### config.mk
export PLATFORM = asap7
export DESIGN_NAME = sr_target_emu
export DESIGN_NICKNAME = d
export VERILOG_FILES = /design/src/rtl/sr_target_emu.sv
export SDC_FILE = /design/constraint.sdc
export NUM_CORES = 1
export LEC_CHECK = 0
export BUFFER_PORTS_ARGS = -buffer_cell BUFx3_ASAP7_75t_R
export CAP_MARGIN = 20
export CORE_AREA = 1 1 23.8 24
export CORNER = BC
export CTS_BUF_LIST = BUFx16f_ASAP7_75t_R
export CTS_CLUSTER_DIAMETER = 15
export DETAILED_ROUTE_END_ITERATION = 10
export DIE_AREA = 0 0 24.8 25
export HOLD_SLACK_MARGIN = 6.0
export PLACE_DENSITY = 0.7
export RECOVER_POWER = 25
export SYNTH_ARGS = -nofsm -noshare
export SYNTH_HDL_FRONTEND = slang
export SYNTH_SLANG_ARGS = --single-unit
### constraint.sdc
# times in ps, capacitances in fF
create_clock -name clk_in -period 160 [get_ports clk_in]
set_input_delay 40 -clock clk_in [delete_from_list [all_inputs] [get_ports clk_in]]
set_output_delay 40 -clock clk_in [all_outputs]
set_load 5 [all_outputs]
### src/rtl/sr_target_emu.sv
// sr_target_emu: emulates a serial shift-register target driven by an asynchronous controller.
// Ports:
//    clk_in    - system clock, all state on its rising edge
//    rst       - synchronous active-high reset
//    sr_clk    - controller shift clock (asynchronous, synchronised here)
//    sr_din    - controller serial data, sampled on sr_clk rises
//    sr_load   - controller load strobe, acts on its rising edge only
//    sr_dout   - serial data back to the controller
//    cfg_out   - configuration word captured at each load
//    cfg_valid - one-cycle pulse when cfg_out updates
//    len_err   - one-cycle pulse with cfg_valid when the bit count was not WIDTH
//    bit_count - saturating count of sr_clk rises since the last load or reset
module sr_target_emu #(
   parameter int WIDTH = 170,
   parameter int CNT_WIDTH = 8,
   parameter int SHIFT_DIRECTION = 1,
   parameter logic [WIDTH-1:0] INIT_PATTERN = {WIDTH{1'b0}}
) (
   input  logic                 clk_in,
   input  logic                 rst,
   input  logic                 sr_clk,
   input  logic                 sr_din,
   input  logic                 sr_load,
   output logic                 sr_dout,
   output logic [WIDTH-1:0]     cfg_out,
   output logic                 cfg_valid,
   output logic                 len_err,
   output logic [CNT_WIDTH-1:0] bit_count
);
   typedef enum logic [1:0] {IDLE, SHIFTING, FULL, OVER} state_t;
   localparam logic [CNT_WIDTH-1:0] W_CNT = CNT_WIDTH'(WIDTH);
   logic clk_s1, clk_s2, clk_s3;
   logic din_s1, din_s2;
   logic ld_s1, ld_s2, ld_s3;
   logic upd, rise, ld_rise, out_bit;
   logic [WIDTH-1:0] sreg, sh_val;
   logic [CNT_WIDTH-1:0] cnt_inc;
   state_t state, st_nx;
   // st_nx is the state after this cycle's shift, so a load arriving together
   // with the final bit is judged on the completed count.
   always_comb begin
      rise = clk_s2 & ~clk_s3;
      ld_rise = ld_s2 & ~ld_s3;
      sh_val = (SHIFT_DIRECTION != 0) ? {sreg[WIDTH-2:0], din_s2} : {din_s2, sreg[WIDTH-1:1]};
      out_bit = (SHIFT_DIRECTION != 0) ? sreg[WIDTH-1] : sreg[0];
      cnt_inc = (&bit_count) ? bit_count : bit_count + 1'b1;
      st_nx = !rise ? state :
              (cnt_inc == W_CNT) ? FULL :
              (state == IDLE) ? SHIFTING :
              (state == FULL) ? OVER : state;
   end
   always_ff @(posedge clk_in) begin
      if (rst) begin
         {clk_s1, clk_s2, clk_s3} <= '0;
         {din_s1, din_s2} <= '0;
         {ld_s1, ld_s2, ld_s3} <= '0;
         upd <= 1'b0;
         sreg <= INIT_PATTERN;
         sr_dout <= 1'b0;
         cfg_out <= '0;
         cfg_valid <= 1'b0;
         len_err <= 1'b0;
         bit_count <= '0;
         state <= IDLE;
      end else begin
         clk_s1 <= sr_clk;
         clk_s2 <= clk_s1;
         clk_s3 <= clk_s2;
         din_s1 <= sr_din;
         din_s2 <= din_s1;
         ld_s1 <= sr_load;
         ld_s2 <= ld_s1;
         ld_s3 <= ld_s2;
         upd <= rise;
         if (rise) sreg <= sh_val;
         if (upd) sr_dout <= out_bit;
         cfg_valid <= ld_rise;
         len_err <= ld_rise && (st_nx != FULL);
         if (ld_rise) begin
            cfg_out <= rise ? sh_val : sreg;
            bit_count <= '0;
            state <= IDLE;
         end else begin
            bit_count <= rise ? cnt_inc : bit_count;
            state <= st_nx;
         end
      end
   end
endmodule

### asap7_excerpts/config.mk
# Excerpt of asap7/config.mk
# The design's config.mk overrides what is set with ?=.
export DONT_USE_CELLS          = *x1p*_ASAP7* *xp*_ASAP7*
export DONT_USE_CELLS          += SDF* ICG*
export PLACE_DENSITY ?= 0.60
export MIN_ROUTING_LAYER       ?= M2
export MIN_CLK_ROUTING_LAYER   ?= M4
export MAX_ROUTING_LAYER       ?= M7
### asap7_excerpts/tech.lef
# Excerpt of asap7/lef/asap7_tech_1x_201209.lef
LAYER M1
  TYPE ROUTING ;
  DIRECTION VERTICAL ;
  PITCH 0.036 ;
  WIDTH 0.018 ;
END M1
LAYER M2
  TYPE ROUTING ;
  DIRECTION HORIZONTAL ;
  WIDTH 0.018 ;
  PITCH 0.045 0.036 ;
END M2
LAYER M3
  TYPE ROUTING ;
  DIRECTION VERTICAL ;
  PITCH 0.036 ;
  WIDTH 0.018 ;
END M3
LAYER M4
  TYPE ROUTING ;
  DIRECTION HORIZONTAL ;
  PITCH 0.048 ;
  WIDTH 0.024 ;
END M4
LAYER M5
  TYPE ROUTING ;
  DIRECTION VERTICAL ;
  PITCH 0.048 ;
  WIDTH 0.024 ;
END M5
LAYER M6
  TYPE ROUTING ;
  DIRECTION HORIZONTAL ;
  PITCH 0.064 ;
  WIDTH 0.032 ;
END M6
LAYER M7
  TYPE ROUTING ;
  DIRECTION VERTICAL ;
  PITCH 0.064 ;
  WIDTH 0.032 ;
  TYPE ROUTING ;
  DIRECTION VERTICAL ;
END M7
# Excerpt of asap7/lef/asap7sc7p5t_28_R_1x_220121a.lef
SITE asap7sc7p5t
  CLASS CORE ;
  SIZE 0.054 BY 0.270 ;
END asap7sc7p5t
### asap7_excerpts/setRC.tcl
# Excerpt of asap7/setRC.tcl
# Resistance in kohm and capacitance in fF, per um of wire. Final timing uses extracted values instead.
set_layer_rc -layer M2 -resistance 4.62311E-02 -capacitance 1.84542E-01
set_layer_rc -layer M3 -resistance 3.63251E-02 -capacitance 1.53955E-01
set_layer_rc -layer M4 -resistance 2.03083E-02 -capacitance 1.89434E-01
set_layer_rc -layer M5 -resistance 1.93005E-02 -capacitance 1.71593E-01
set_layer_rc -layer M6 -resistance 1.18619E-02 -capacitance 1.76146E-01
set_layer_rc -layer M7 -resistance 1.25311E-02 -capacitance 1.47030E-01
set_wire_rc -signal -resistance 3.23151E-02 -capacitance 1.73323E-01
set_wire_rc -clock -resistance 5.13971E-02 -capacitance 1.44549E-01
### asap7_excerpts/cells.lib
/* Parts of the Liberty data used for synthesis and timing (excerpt, values as in the source).
   Cells: for some kinds of gate, the type with the most total area after synthesis (run 1). Some
   cells of the worst setup path after synthesis (run 1) are included. Delay tables are given for
   some arcs of that path. All files have the units and conditions of the first. Everything else is
   left out. */
/* asap7/lib/NLDM/asap7sc7p5t_AO_RVT_FF_nldm_211120.lib.gz */
library (asap7sc7p5t_AO_RVT_FF_nldm_211120) {
  delay_model : table_lookup;
  capacitive_load_unit (1,ff);
  leakage_power_unit : "1pW";
  time_unit : "1ps";
  voltage_unit : "1V";
  nom_temperature : 0;
  nom_voltage : 0.77;
  operating_conditions (PVT_0P77V_0C) {
    process : 1;
    temperature : 0;
    voltage : 0.77;
  }
  cell (AOI211x1_ASAP7_75t_R) {
    area : 0.17496;
    leakage_power () {
      value : 49.4074;
    }
    pin (Y) {
      direction : output;
      function : "(!A1 * !B * !C) + (!A2 * !B * !C)";
    }
    pin (A1) {
      direction : input;
      capacitance : 0.91577;
    }
    pin (A2) {
      direction : input;
      capacitance : 0.997;
    }
    pin (B) {
      direction : input;
      capacitance : 0.975073;
    }
    pin (C) {
      direction : input;
      capacitance : 1.05968;
    }
  }
}
/* asap7/lib/NLDM/asap7sc7p5t_INVBUF_RVT_FF_nldm_220122.lib.gz */
library (asap7sc7p5t_INVBUF_RVT_FF_nldm_211120) {
  lu_table_template (delay_template_7x7_x1) {
    variable_1 : input_net_transition;
    variable_2 : total_output_net_capacitance;
  }
  cell (BUFx2_ASAP7_75t_R) {
    area : 0.0729;
    pin (Y) {
      direction : output;
      function : "A";
      timing () {
        related_pin : "A";
        timing_sense : positive_unate;
        timing_type : combinational;
        cell_rise (delay_template_7x7_x1) {
          index_1 ("5, 10, 20, 40, 80, 160, 320");
          index_2 ("1.44, 2.88, 5.76, 11.52, 23.04, 46.08, 92.16");
          values ( \
            "12.833, 15.1458, 19.2469, 27.0069, 42.2618, 72.6543, 133.354", \
            "14.375, 16.6819, 20.7855, 28.5441, 43.7948, 74.1835, 134.892", \
            "17.1077, 19.4002, 23.4934, 31.2509, 46.5124, 76.8973, 137.61", \
            "20.8177, 23.184, 27.2907, 35.1222, 50.3904, 80.7705, 141.482", \
            "25.6039, 28.1015, 32.3042, 40.0777, 55.4388, 85.8452, 146.558", \
            "31.6728, 34.398, 38.8072, 46.5747, 61.8341, 92.0182, 152.527", \
            "38.4882, 41.6179, 46.4592, 54.3858, 69.8277, 100.137, 160.306" \
          );
        }
      }
    }
    pin (A) {
      direction : input;
      capacitance : 0.577042;
    }
  }
}
/* asap7/lib/NLDM/asap7sc7p5t_OA_RVT_FF_nldm_211120.lib.gz */
library (asap7sc7p5t_OA_RVT_FF_nldm_211120) {
  lu_table_template (delay_template_7x7_x1) {
    variable_1 : input_net_transition;
    variable_2 : total_output_net_capacitance;
  }
  cell (OA21x2_ASAP7_75t_R) {
    area : 0.10206;
    leakage_power () {
      value : 118.393;
    }
    pin (Y) {
      direction : output;
      function : "(A1 * B) + (A2 * B)";
      timing () {
        related_pin : "A2";
        timing_sense : positive_unate;
        timing_type : combinational;
        cell_rise (delay_template_7x7_x1) {
          index_1 ("5, 10, 20, 40, 80, 160, 320");
          index_2 ("1.44, 2.88, 5.76, 11.52, 23.04, 46.08, 92.16");
          values ( \
            "15.2143, 17.7537, 22.1247, 30.0631, 45.4002, 75.8248, 136.576", \
            "16.5926, 19.1316, 23.4977, 31.4478, 46.7988, 77.2226, 137.975", \
            "19.3188, 21.8512, 26.2193, 34.1652, 49.5141, 79.9477, 140.704", \
            "23.0486, 25.6471, 30.0836, 38.1596, 53.4996, 83.9296, 144.691", \
            "27.9889, 30.6304, 35.08, 43.1209, 58.5988, 89.0958, 149.844", \
            "34.1235, 36.9987, 41.5767, 49.6588, 64.9275, 95.4723, 156.282", \
            "41.4966, 44.7201, 49.645, 57.9895, 73.3779, 103.632, 164.604" \
          );
        }
      }
    }
    pin (A1) {
      direction : input;
      capacitance : 0.618357;
    }
    pin (A2) {
      direction : input;
      capacitance : 0.64849;
    }
    pin (B) {
      direction : input;
      capacitance : 0.636321;
    }
  }
}
/* asap7/lib/NLDM/asap7sc7p5t_SIMPLE_RVT_FF_nldm_211120.lib.gz */
library (asap7sc7p5t_SIMPLE_RVT_FF_nldm_250407) {
  lu_table_template (delay_template_7x7) {
    variable_1 : input_net_transition;
    variable_2 : total_output_net_capacitance;
  }
  cell (AND3x1_ASAP7_75t_R) {
    area : 0.08748;
    cell_leakage_power : 64.4823;
    leakage_power () {
      value : 64.4823;
    }
    pin (Y) {
      direction : output;
      function : "(A * B * C)";
    }
    pin (A) {
      direction : input;
      capacitance : 0.653322;
    }
    pin (B) {
      direction : input;
      capacitance : 0.612447;
    }
    pin (C) {
      direction : input;
      capacitance : 0.645417;
    }
  }
  cell (AND4x1_ASAP7_75t_R) {
    area : 0.10206;
    pin (Y) {
      direction : output;
      function : "(A * B * C * D)";
      timing () {
        related_pin : "A";
        timing_sense : positive_unate;
        timing_type : combinational;
        cell_rise (delay_template_7x7) {
          index_1 ("5, 10, 20, 40, 80, 160, 320");
          index_2 ("0.72, 1.44, 2.88, 5.76, 11.52, 23.04, 46.08");
          values ( \
            "19.0343, 21.9196, 26.763, 35.1599, 50.6907, 81.0058, 141.408", \
            "20.1919, 23.0759, 27.9072, 36.3079, 51.8426, 82.1656, 142.56", \
            "22.7831, 25.654, 30.4707, 38.8797, 54.4157, 84.7502, 145.151", \
            "26.5672, 29.4923, 34.4487, 42.9974, 58.6001, 88.9564, 149.341", \
            "32.1184, 34.9977, 39.8546, 48.3928, 64.3509, 94.8272, 155.25", \
            "40.0788, 43.1041, 48.04, 56.4887, 72.2056, 102.867, 163.706", \
            "51.695, 55.0358, 60.1976, 68.893, 84.6204, 115.229, 175.99" \
          );
        }
      }
    }
    pin (A) {
      direction : input;
      capacitance : 0.65759;
    }
    pin (B) {
      direction : input;
      capacitance : 0.613859;
    }
    pin (C) {
      direction : input;
      capacitance : 0.612111;
    }
    pin (D) {
      direction : input;
      capacitance : 0.630056;
    }
  }
}
/* asap7/lib/NLDM/asap7sc7p5t_SEQ_RVT_FF_nldm_220123.lib */
library (asap7sc7p5t_SEQ_RVT_FF_nldm_220123) {
  cell (DFFHQNx1_ASAP7_75t_R) {
    area : 0.2916;
    leakage_power () {
      value : 150.698;
    }
    pin (QN) {
      direction : output;
      function : "IQN";
    }
    pin (CLK) {
      direction : input;
      capacitance : 0.52201;
    }
    pin (D) {
      direction : input;
      capacitance : 0.62135;
    }
    ff (IQN,IQNN) {
      clocked_on : "CLK";
      next_state : "!D";
    }
  }
}
# Cells and area after synthesis (run 1), for the excerpt's cell types
# synth_cells_by_type
cell_type	n	area_um2
DFFHQNx1	362	105.559
AOI211x1	171	29.918
OA21x2	172	17.554
AND3x1	171	14.959
BUFx2	116	8.456
AND4x1	3	0.306
types not in the excerpt (17)	417	29.320
total	1412	206.074

# Cell delays on the worst setup path before layout (run 1)
# OpenSTA, ideal clock, no wires.
# synth_launch
path_kind	reg2reg
launch_clock_arrival_ps	0.0
# synth_arcs
cell_type	pins	edge_in_out	in_slew_ps	load_cap_fF	arc_delay_ps
DFFHQNx1	CLK -> QN	rise -> fall	0.0	4.31	44.4
INVx3	A -> Y	fall -> rise	31.4	7.41	17.4
BUFx2	A -> Y	rise -> rise	22.0	5.77	23.9
AND2x2	B -> Y	rise -> rise	20.2	3.65	22.4
AND4x1	A -> Y	rise -> rise	15.0	3.14	30.0
OA21x2	A2 -> Y	rise -> rise	24.8	0.62	18.8
# synth_path_end
arrival_ps	156.9
required_ps	144.9
slack_ps	-11.9

==> results of run 1 <==
## final cells by class
cell class | count | share of cell area
inverters | 189 | 0.0330
well taps | 168 | 0.0186
multi-input cells | 730 | 0.312
clock buffers | 20 | 0.0243
flip-flops and latches | 362 | 0.401
repair buffers | 477 | 0.210
clock inverters | 11 | 0.00205
## cells by family (layout without fill, tap and decap cells)
logic type / after synthesis / in the layout / share of synthesized area
AO/OA/AOI/OAI: 530 / 530 / 0.312
flip-flops: 362 / 362 / 0.512
buffers and inverters: 320 / 697 / 0.0902
AND/OR/NAND/NOR: 200 / 200 / 0.0860
## layout by cell type, fill, tap and decap left out
master	n
OA211x2	7
AND4x1	3
DFFHQNx2	2
OA21x2	172
BUFx16f	20
OR2x2	1
AND2x2	5
NAND2x1	3
AO21x1	174
AOI21x1	1
DFFHQNx3	1
INVx1	172
AND3x1	171
BUFx3	330
BUFx2	8
INVx3	5
NAND2x2	2
BUFx5	1
NOR3x1	1
AOI211x1	171
BUFx4f	2
DFFHQNx1	359
BUFx12f	48
INVx2	23
AND2x4	2
NOR2x1	5
OAI21x1	5
OR4x1	3
BUFx6f	88
OR3x1	4
## tightest hold or removal path: cells and delay by family
| kind | cells | cell delay, ps |
|---|---|---|
| buffers and inverters | 3 | 33 |
| AND/OR/NAND/NOR | 1 | 12 |
## registers in the layout (all words and copies together) (netlist names), 2 cells and up
signal     flops
cfg_out      170
sreg         170
bit_count      8
state          2
## layer usage
metal	up-vias	wire length [um]	part of all wire
M1	5554	-	-
M2	7771	1870	0.41
M3	630	2220	0.49
M4	125	331	0.073
M5	0	139	0.030
M6	0	0	0
M7	-	0	0
## per-stage QoR
step	cell area (sq um)	total power, W	instances
final	263	0.00756	1957
after global routing	263	0.00774	1957
after CTS	256	0.00753	1897
after detailed placement	231	0.00514	1753
after global placement	231	0.00514	1753
after floorplan	207	0.00481	1412
## power groups by stage
| stage | registers [W] | logic [W] | clock network, W |
|---|---|---|---|
| after detailed placement | 0.00390 | 0.00124 | 0 |
| after global routing | 0.00380 | 0.00150 | 0.00244 |
| after CTS | 0.00380 | 0.00139 | 0.00235 |
| after global placement | 0.00390 | 0.00124 | 0 |
| final | 0.00379 | 0.00145 | 0.00232 |
| after floorplan | 0.00389 | 0.000918 | 0 |
## repair_timing
| action | in CTS | in global routing |
|---|---|---|
| setup buffers | 78 | 54 |
| endpoints found under the setup margin | 288 | 496 |
| endpoints found under the hold margin | 3 | 0 |
| cloned | 32 | 9 |
| pin swaps | 161 | 63 |
| resized for setup | 161 | 62 |
| hold buffers | 6 | 0 |
## final timing paths
check | start | end | cells past startpoint
worst max-delay path | clk_s3 | cfg_out[153] | 6
worst min-delay path | sr_load | ld_s1 | 4
worst max register to register | clk_s3 | cfg_out[153] | 6
worst min register to register | din_s1 | din_s2 | 1
==> flow_metrics.env, run 1 <==
export IMPL_r2r_slack_ps=-18
export IMPL_ys_warnings_count=1
export IMPL_syn_to_final_growth_pct=27.9
export IMPL_synth_ff_type="DFFHQNx1"
export IMPL_drc=0
export IMPL_cts_tree="done"
export IMPL_dieHeight_um=25
export IMPL_cp_top_family="flip-flops"
export IMPL_p_int_w=0.00557
export IMPL_cts_root_buf="BUFx16f"
export IMPL_swShare=0.263
export IMPL_routedWlPerCell_um=2.33
export IMPL_fp_row_count=84
export IMPL_wl_um=4560
export IMPL_dr_pass1_iters=4
export IMPL_fin_skew_ps=7.38
export IMPL_ys_seq_area_frac=0.512
export IMPL_grt_use_total=0.0854
export IMPL_slowest_stage="DFFHQNx3"
export IMPL_worst_slack_ps=-17.8
export IMPL_syn_area_sq_um=206
export IMPL_rsz0062_at_grt="true"
export IMPL_crit_chain="BUFx12f, BUFx12f, BUFx6f, AND3x1, AOI211x1, OA21x2"
export IMPL_htreeDepth=1
export IMPL_avgSynthCellArea_sq_um=0.146
export IMPL_yosys_cell_types_count=23
export IMPL_synthCells=1412
export IMPL_clk_path_buf_depth=3
export IMPL_yosysMostFrequentCell="DFFHQNx1"
export IMPL_viasPerCell=7.19
export IMPL_hold_ws_ps=15.8
export IMPL_cp_required_ps=208
export IMPL_grt_pass1_vias=13200
export IMPL_final_nets=1784
export IMPL_drive_above_1_share=0.401
export IMPL_cp_arrival_ps=226
export IMPL_crit_buf_inv=3
export IMPL_grt_pass1_wl_um=6970
export IMPL_multi_input_area_sq_um=82.1
export IMPL_vias=14100
export IMPL_yosys_area_top_type_share=0.512
export IMPL_ir_drop_mv=10.7
export IMPL_grt_remaining_overflow=0
export IMPL_grtUsagem4=0.0188
export IMPL_timing_final_crit_share=1.11
export IMPL_clock_sinks=362
export IMPL_numCtsBuffers=19
export IMPL_post_route_util=0.511
export IMPL_start_util=0.400
export IMPL_grt_util_m2=0.202
export IMPL_worst_slew_pin_slew_ps=61.5
export IMPL_die_area_sq_um=620
export IMPL_max_stage_delay_ps=56
export IMPL_worstSkewPairLatency_ps=60
export IMPL_critPathKind="reg -> reg"
export IMPL_hold_viol_final=0
export IMPL_regArea_sq_um=106
export IMPL_grt_busiest_layer="M2"
export IMPL_nFillCells=2341
export IMPL_p_clk_frac=0.307
export IMPL_use_m3=0.177
export IMPL_synth_fp_nets=1417
export IMPL_path_max_fanout=12
export IMPL_grt_max_degree=39
export IMPL_cp_start_kind="register"
export IMPL_drv_cap=0
export IMPL_die_w_um=24.8
export IMPL_drv_slew=0
export IMPL_switchingPower_w=0.00199
export IMPL_finalSetupTns_ps=-2429
export IMPL_preCtsSetupSlack_ps=-6.78
export IMPL_leakage_nw=187
export IMPL_drtAntennaViolNets=0
export IMPL_power_density_nw_per_um2=28700
export IMPL_seq_power_share=0.502
export IMPL_holdCritPathClass="in -> reg"
export IMPL_status="finished, violations left"
export IMPL_drt_iter0_markers=311
export IMPL_gp_congestion=0.540
export IMPL_path_clk_slew_ps=15
export IMPL_period_needed_ps=178
export IMPL_finalSetupViolCount=352
export IMPL_synthTopCellsByArea="DFFHQNx1, AOI211x1, OA21x2"
export IMPL_pin_count=186
export IMPL_combPwrFrac=0.191
export IMPL_relSlewSlack=0.808
export IMPL_port_buffers=185
export IMPL_ys_async_sr_fraction=0
export IMPL_diodes=0
export IMPL_fmax_mhz=5620
export IMPL_crit_top_cell="BUFx12f"
export IMPL_core_area_sq_um=516
export IMPL_endpoint_kind="register"
export IMPL_violations="negative setup slack"
export IMPL_synth_seq_cells=362
export IMPL_place_hpwl_um=2870
export IMPL_synth_top_cells_by_count="DFFHQNx1, INVx1, AO21x1, OA21x2"
export IMPL_yosys_area_top_type="DFFHQNx1"
Note: power is estimated with default switching activity, not from simulation.
==> run 2, diff against run 1 <==
Settings changed: ABC_AREA set to 1, CORE_AREA 1 1 23.8 24 to 1 1 25.2 20.6, DIE_AREA 0 0 24.8 25 to 0 0 26.2 21.6, PLACE_DENSITY 0.7 to 0.65.
==> flow_metrics.env, run 2 <==
export IMPL_cts_tree="done"
export IMPL_yosys_cell_types_count=20
export IMPL_yosysMostFrequentCell="DFFHQNx1"
export IMPL_cp_startpoint="bit_count[2]"
export IMPL_synth_seq_cells=362
export IMPL_pin_count=186
export IMPL_synthCells=1243
export IMPL_critPathKind="reg -> out"
export IMPL_path_clk_slew_ps=18
export IMPL_final_common_cell="DFFHQNx1"
export IMPL_start_util=0.393
export IMPL_drt_iter0_markers=320
export IMPL_max_stage_delay_ps=41
export IMPL_cp_depth=4
export IMPL_hold_path_depth=3
export IMPL_port_buffers=185
export IMPL_rsz0062_at_grt="true"
export IMPL_worst_r2r_cell_count=8
export IMPL_grt_pass1_wl_um=6070
export IMPL_yosys_area_top_type="DFFHQNx1"
export IMPL_r2r_start="clk_s3"
export IMPL_relSlewSlack=0.712
export IMPL_syn_to_final_growth_pct=25.9
export IMPL_status="finished, violations left"
export IMPL_endpoint="bit_count[2]"
export IMPL_dieHeight_um=21.6
export IMPL_crit_top_cell="BUFx6f"
export IMPL_leakage_nw=159
export IMPL_r2r_slack_ps=-23
export IMPL_timing_final_crit_share=1.17
export IMPL_r2r_end="cfg_out[65]"
export IMPL_place_hpwl_um=2430
export IMPL_synth_top_cells_by_count="DFFHQNx1, INVx1, AOI21x1, AO21x1, AO32x1"
export IMPL_die_w_um=26.2
export IMPL_viasPerCell=7.51
export IMPL_htreeDepth=1
export IMPL_dr_pass1_iters=4
export IMPL_avgSynthCellArea_sq_um=0.149
export IMPL_crit_buf_inv=4
export IMPL_core_area_sq_um=469
export IMPL_worst_slew_pin_slew_ps=92.2
export IMPL_ys_async_sr_fraction=0
export IMPL_vias=12600
export IMPL_holdCritPathClass="in -> reg"
export IMPL_routedWlPerCell_um=2.38
export IMPL_cp_required_ps=120
export IMPL_crit_chain="BUFx3, INVx3, BUFx6f, BUFx6f"
export IMPL_drv_slew=0
export IMPL_drtAntennaViolNets=0
export IMPL_finalSetupViolCount=367
export IMPL_fmax_mhz=5360
export IMPL_die_area_sq_um=566
export IMPL_ys_warnings_count=1
export IMPL_worst_slack_ps=-26.6
export IMPL_synth_ff_type="DFFHQNx1"
export IMPL_slowest_stage="DFFHQNx1"
export IMPL_nFillCells=2104
export IMPL_grt_max_degree=48
export IMPL_post_route_util=0.495
export IMPL_grt_pass1_vias=11300
export IMPL_ys_seq_area_frac=0.572
export IMPL_ir_drop_mv=10.0
export IMPL_syn_area_sq_um=185
export IMPL_endpoint_kind="output pin"
export IMPL_diodes=0
export IMPL_fin_skew_ps=6.10
export IMPL_synth_fp_nets=1248
export IMPL_synthTopCellsByArea="DFFHQNx1, AOI21x1, AO32x1"
export IMPL_cts_root_buf="BUFx16f"
export IMPL_power_density_nw_per_um2=29900
export IMPL_clk_path_buf_depth=3
export IMPL_worstSkewPairLatency_ps=57
export IMPL_layout_common_cells="DFFHQNx1, BUFx3, AOI21x1"
export IMPL_drv_cap=0
export IMPL_largestRegisters="cfg_out: 170 flops, sreg: 170 flops, bit_count: 8 flops"
export IMPL_drc=0
export IMPL_gp_congestion=0.545
export IMPL_layout_cells_non_filler=1681
export IMPL_clock_sinks=362
export IMPL_period_needed_ps=187
export IMPL_cp_arrival_ps=147
export IMPL_path_max_fanout=2
export IMPL_hold_viol_final=0
export IMPL_drive_above_1_share=0.295
export IMPL_grt_remaining_overflow=0
export IMPL_numCtsBuffers=19
export IMPL_p_total_w=0.00696
export IMPL_grt_use_total=0.0820
export IMPL_wl_um=4000
export IMPL_violations="negative setup slack"
export IMPL_final_nets=1530
export IMPL_dpl_cell_count=1530
export IMPL_finalSetupTns_ps=-3418
export IMPL_cp_top_family="buffers and inverters"
export IMPL_fp_row_count=72
export IMPL_yosys_area_top_type_share=0.572
export IMPL_cp_start_kind="register"
[run 2: cell count changes after synthesis, sizes merged, moves of 4 or more]
cell | previous run | this run
AND3 | 171 | 0
AO32 | 0 | 170
AOI21 | 1 | 178
AOI211 | 171 | 0
BUF | 131 | 115
NAND3 | 0 | 4
NOR2 | 5 | 17
OA21 | 172 | 3
OA211 | 7 | 3
OR3 | 4 | 0
[run 2: how the worst min path moves through the flow]
stage | start | to | slack (ps)
detailed placement | ld_s1 | ld_s2 | 33
finish | rst | sreg[19] | 11
floorplan | clk_s1 | clk_s2 | 33
CTS | rst | sreg[32] | 11
global route | rst | sreg[32] | 10
global placement | clk_s1 | clk_s2 | 33
[run 2: timing repair]
| action | CTS | global route |
|---|---|---|
| endpoints found under the setup margin | 370 | 526 |
| endpoints found under the hold margin | 3 | 0 |
| hold buffers | 6 | 0 |
| pin swaps | 104 | 31 |
| gates resized for setup | 176 | 50 |
| setup buffers | 56 | 33 |
| cloned | 27 | 7 |
[run 2: report_power, final]
| part | switching [W] | total (W) | internal, W |
|---|---|---|---|
| clock network | 0.00122 | 0.00257 | 0.00134 |
| logic | 0.000393 | 0.000741 | 0.000348 |
| registers | 0.0000765 | 0.00365 | 0.00358 |
[run 2: cell families after synthesis]
| logic type | synth area share |
|---|---|
| xor gates and xnor gates | 0.00174 |
| buffers and inverters | 0.0965 |
| AOI/OAI and AO/OA | 0.309 |
| DFF | 0.572 |
| and+or+nand+nor | 0.0206 |
[run 2: layer usage]
metal  vias to the layer above  GRT usage  wire length (um)
M1                        4878          -                 -
M3                         644      0.155              1860
M6                           0          0                 0
M7                           -          0                 0
M4                         151     0.0218               333
M2                        6944      0.209              1680
M5                           0     0.0156               125
[run 2: final cells by class]
cell class	instances	area (sq um)	area share
Multi-Input combinational cell	575	61.9	0.266
Tap cell	144	4.20	0.0181
Clock inverter	10	0.962	0.00414
Sequential cell	362	106	0.454
Timing Repair inverter	3	0.437	0.00188
Inverter	192	8.92	0.0384
Clock buffer	23	7.38	0.0317
Timing Repair Buffer	372	43.1	0.185
[run 2: metrics by stage]
step	cell area [sq um]	hold WS [ps]	setup WS, ps
final	232	11.4	-26.6
after detailed placement	204	33.0	-19.7
after global placement	204	32.9	-19.3
after floorplan	186	32.8	-10.9
after CTS	228	10.6	-28.9
after global routing	232	10.4	-32.3
[run 2: tightest hold or removal path, delay by kind of cell]
family                 cells  cell delay, ps
AOI/OAI and AO/OA          2              21
buffers and inverters      1              19
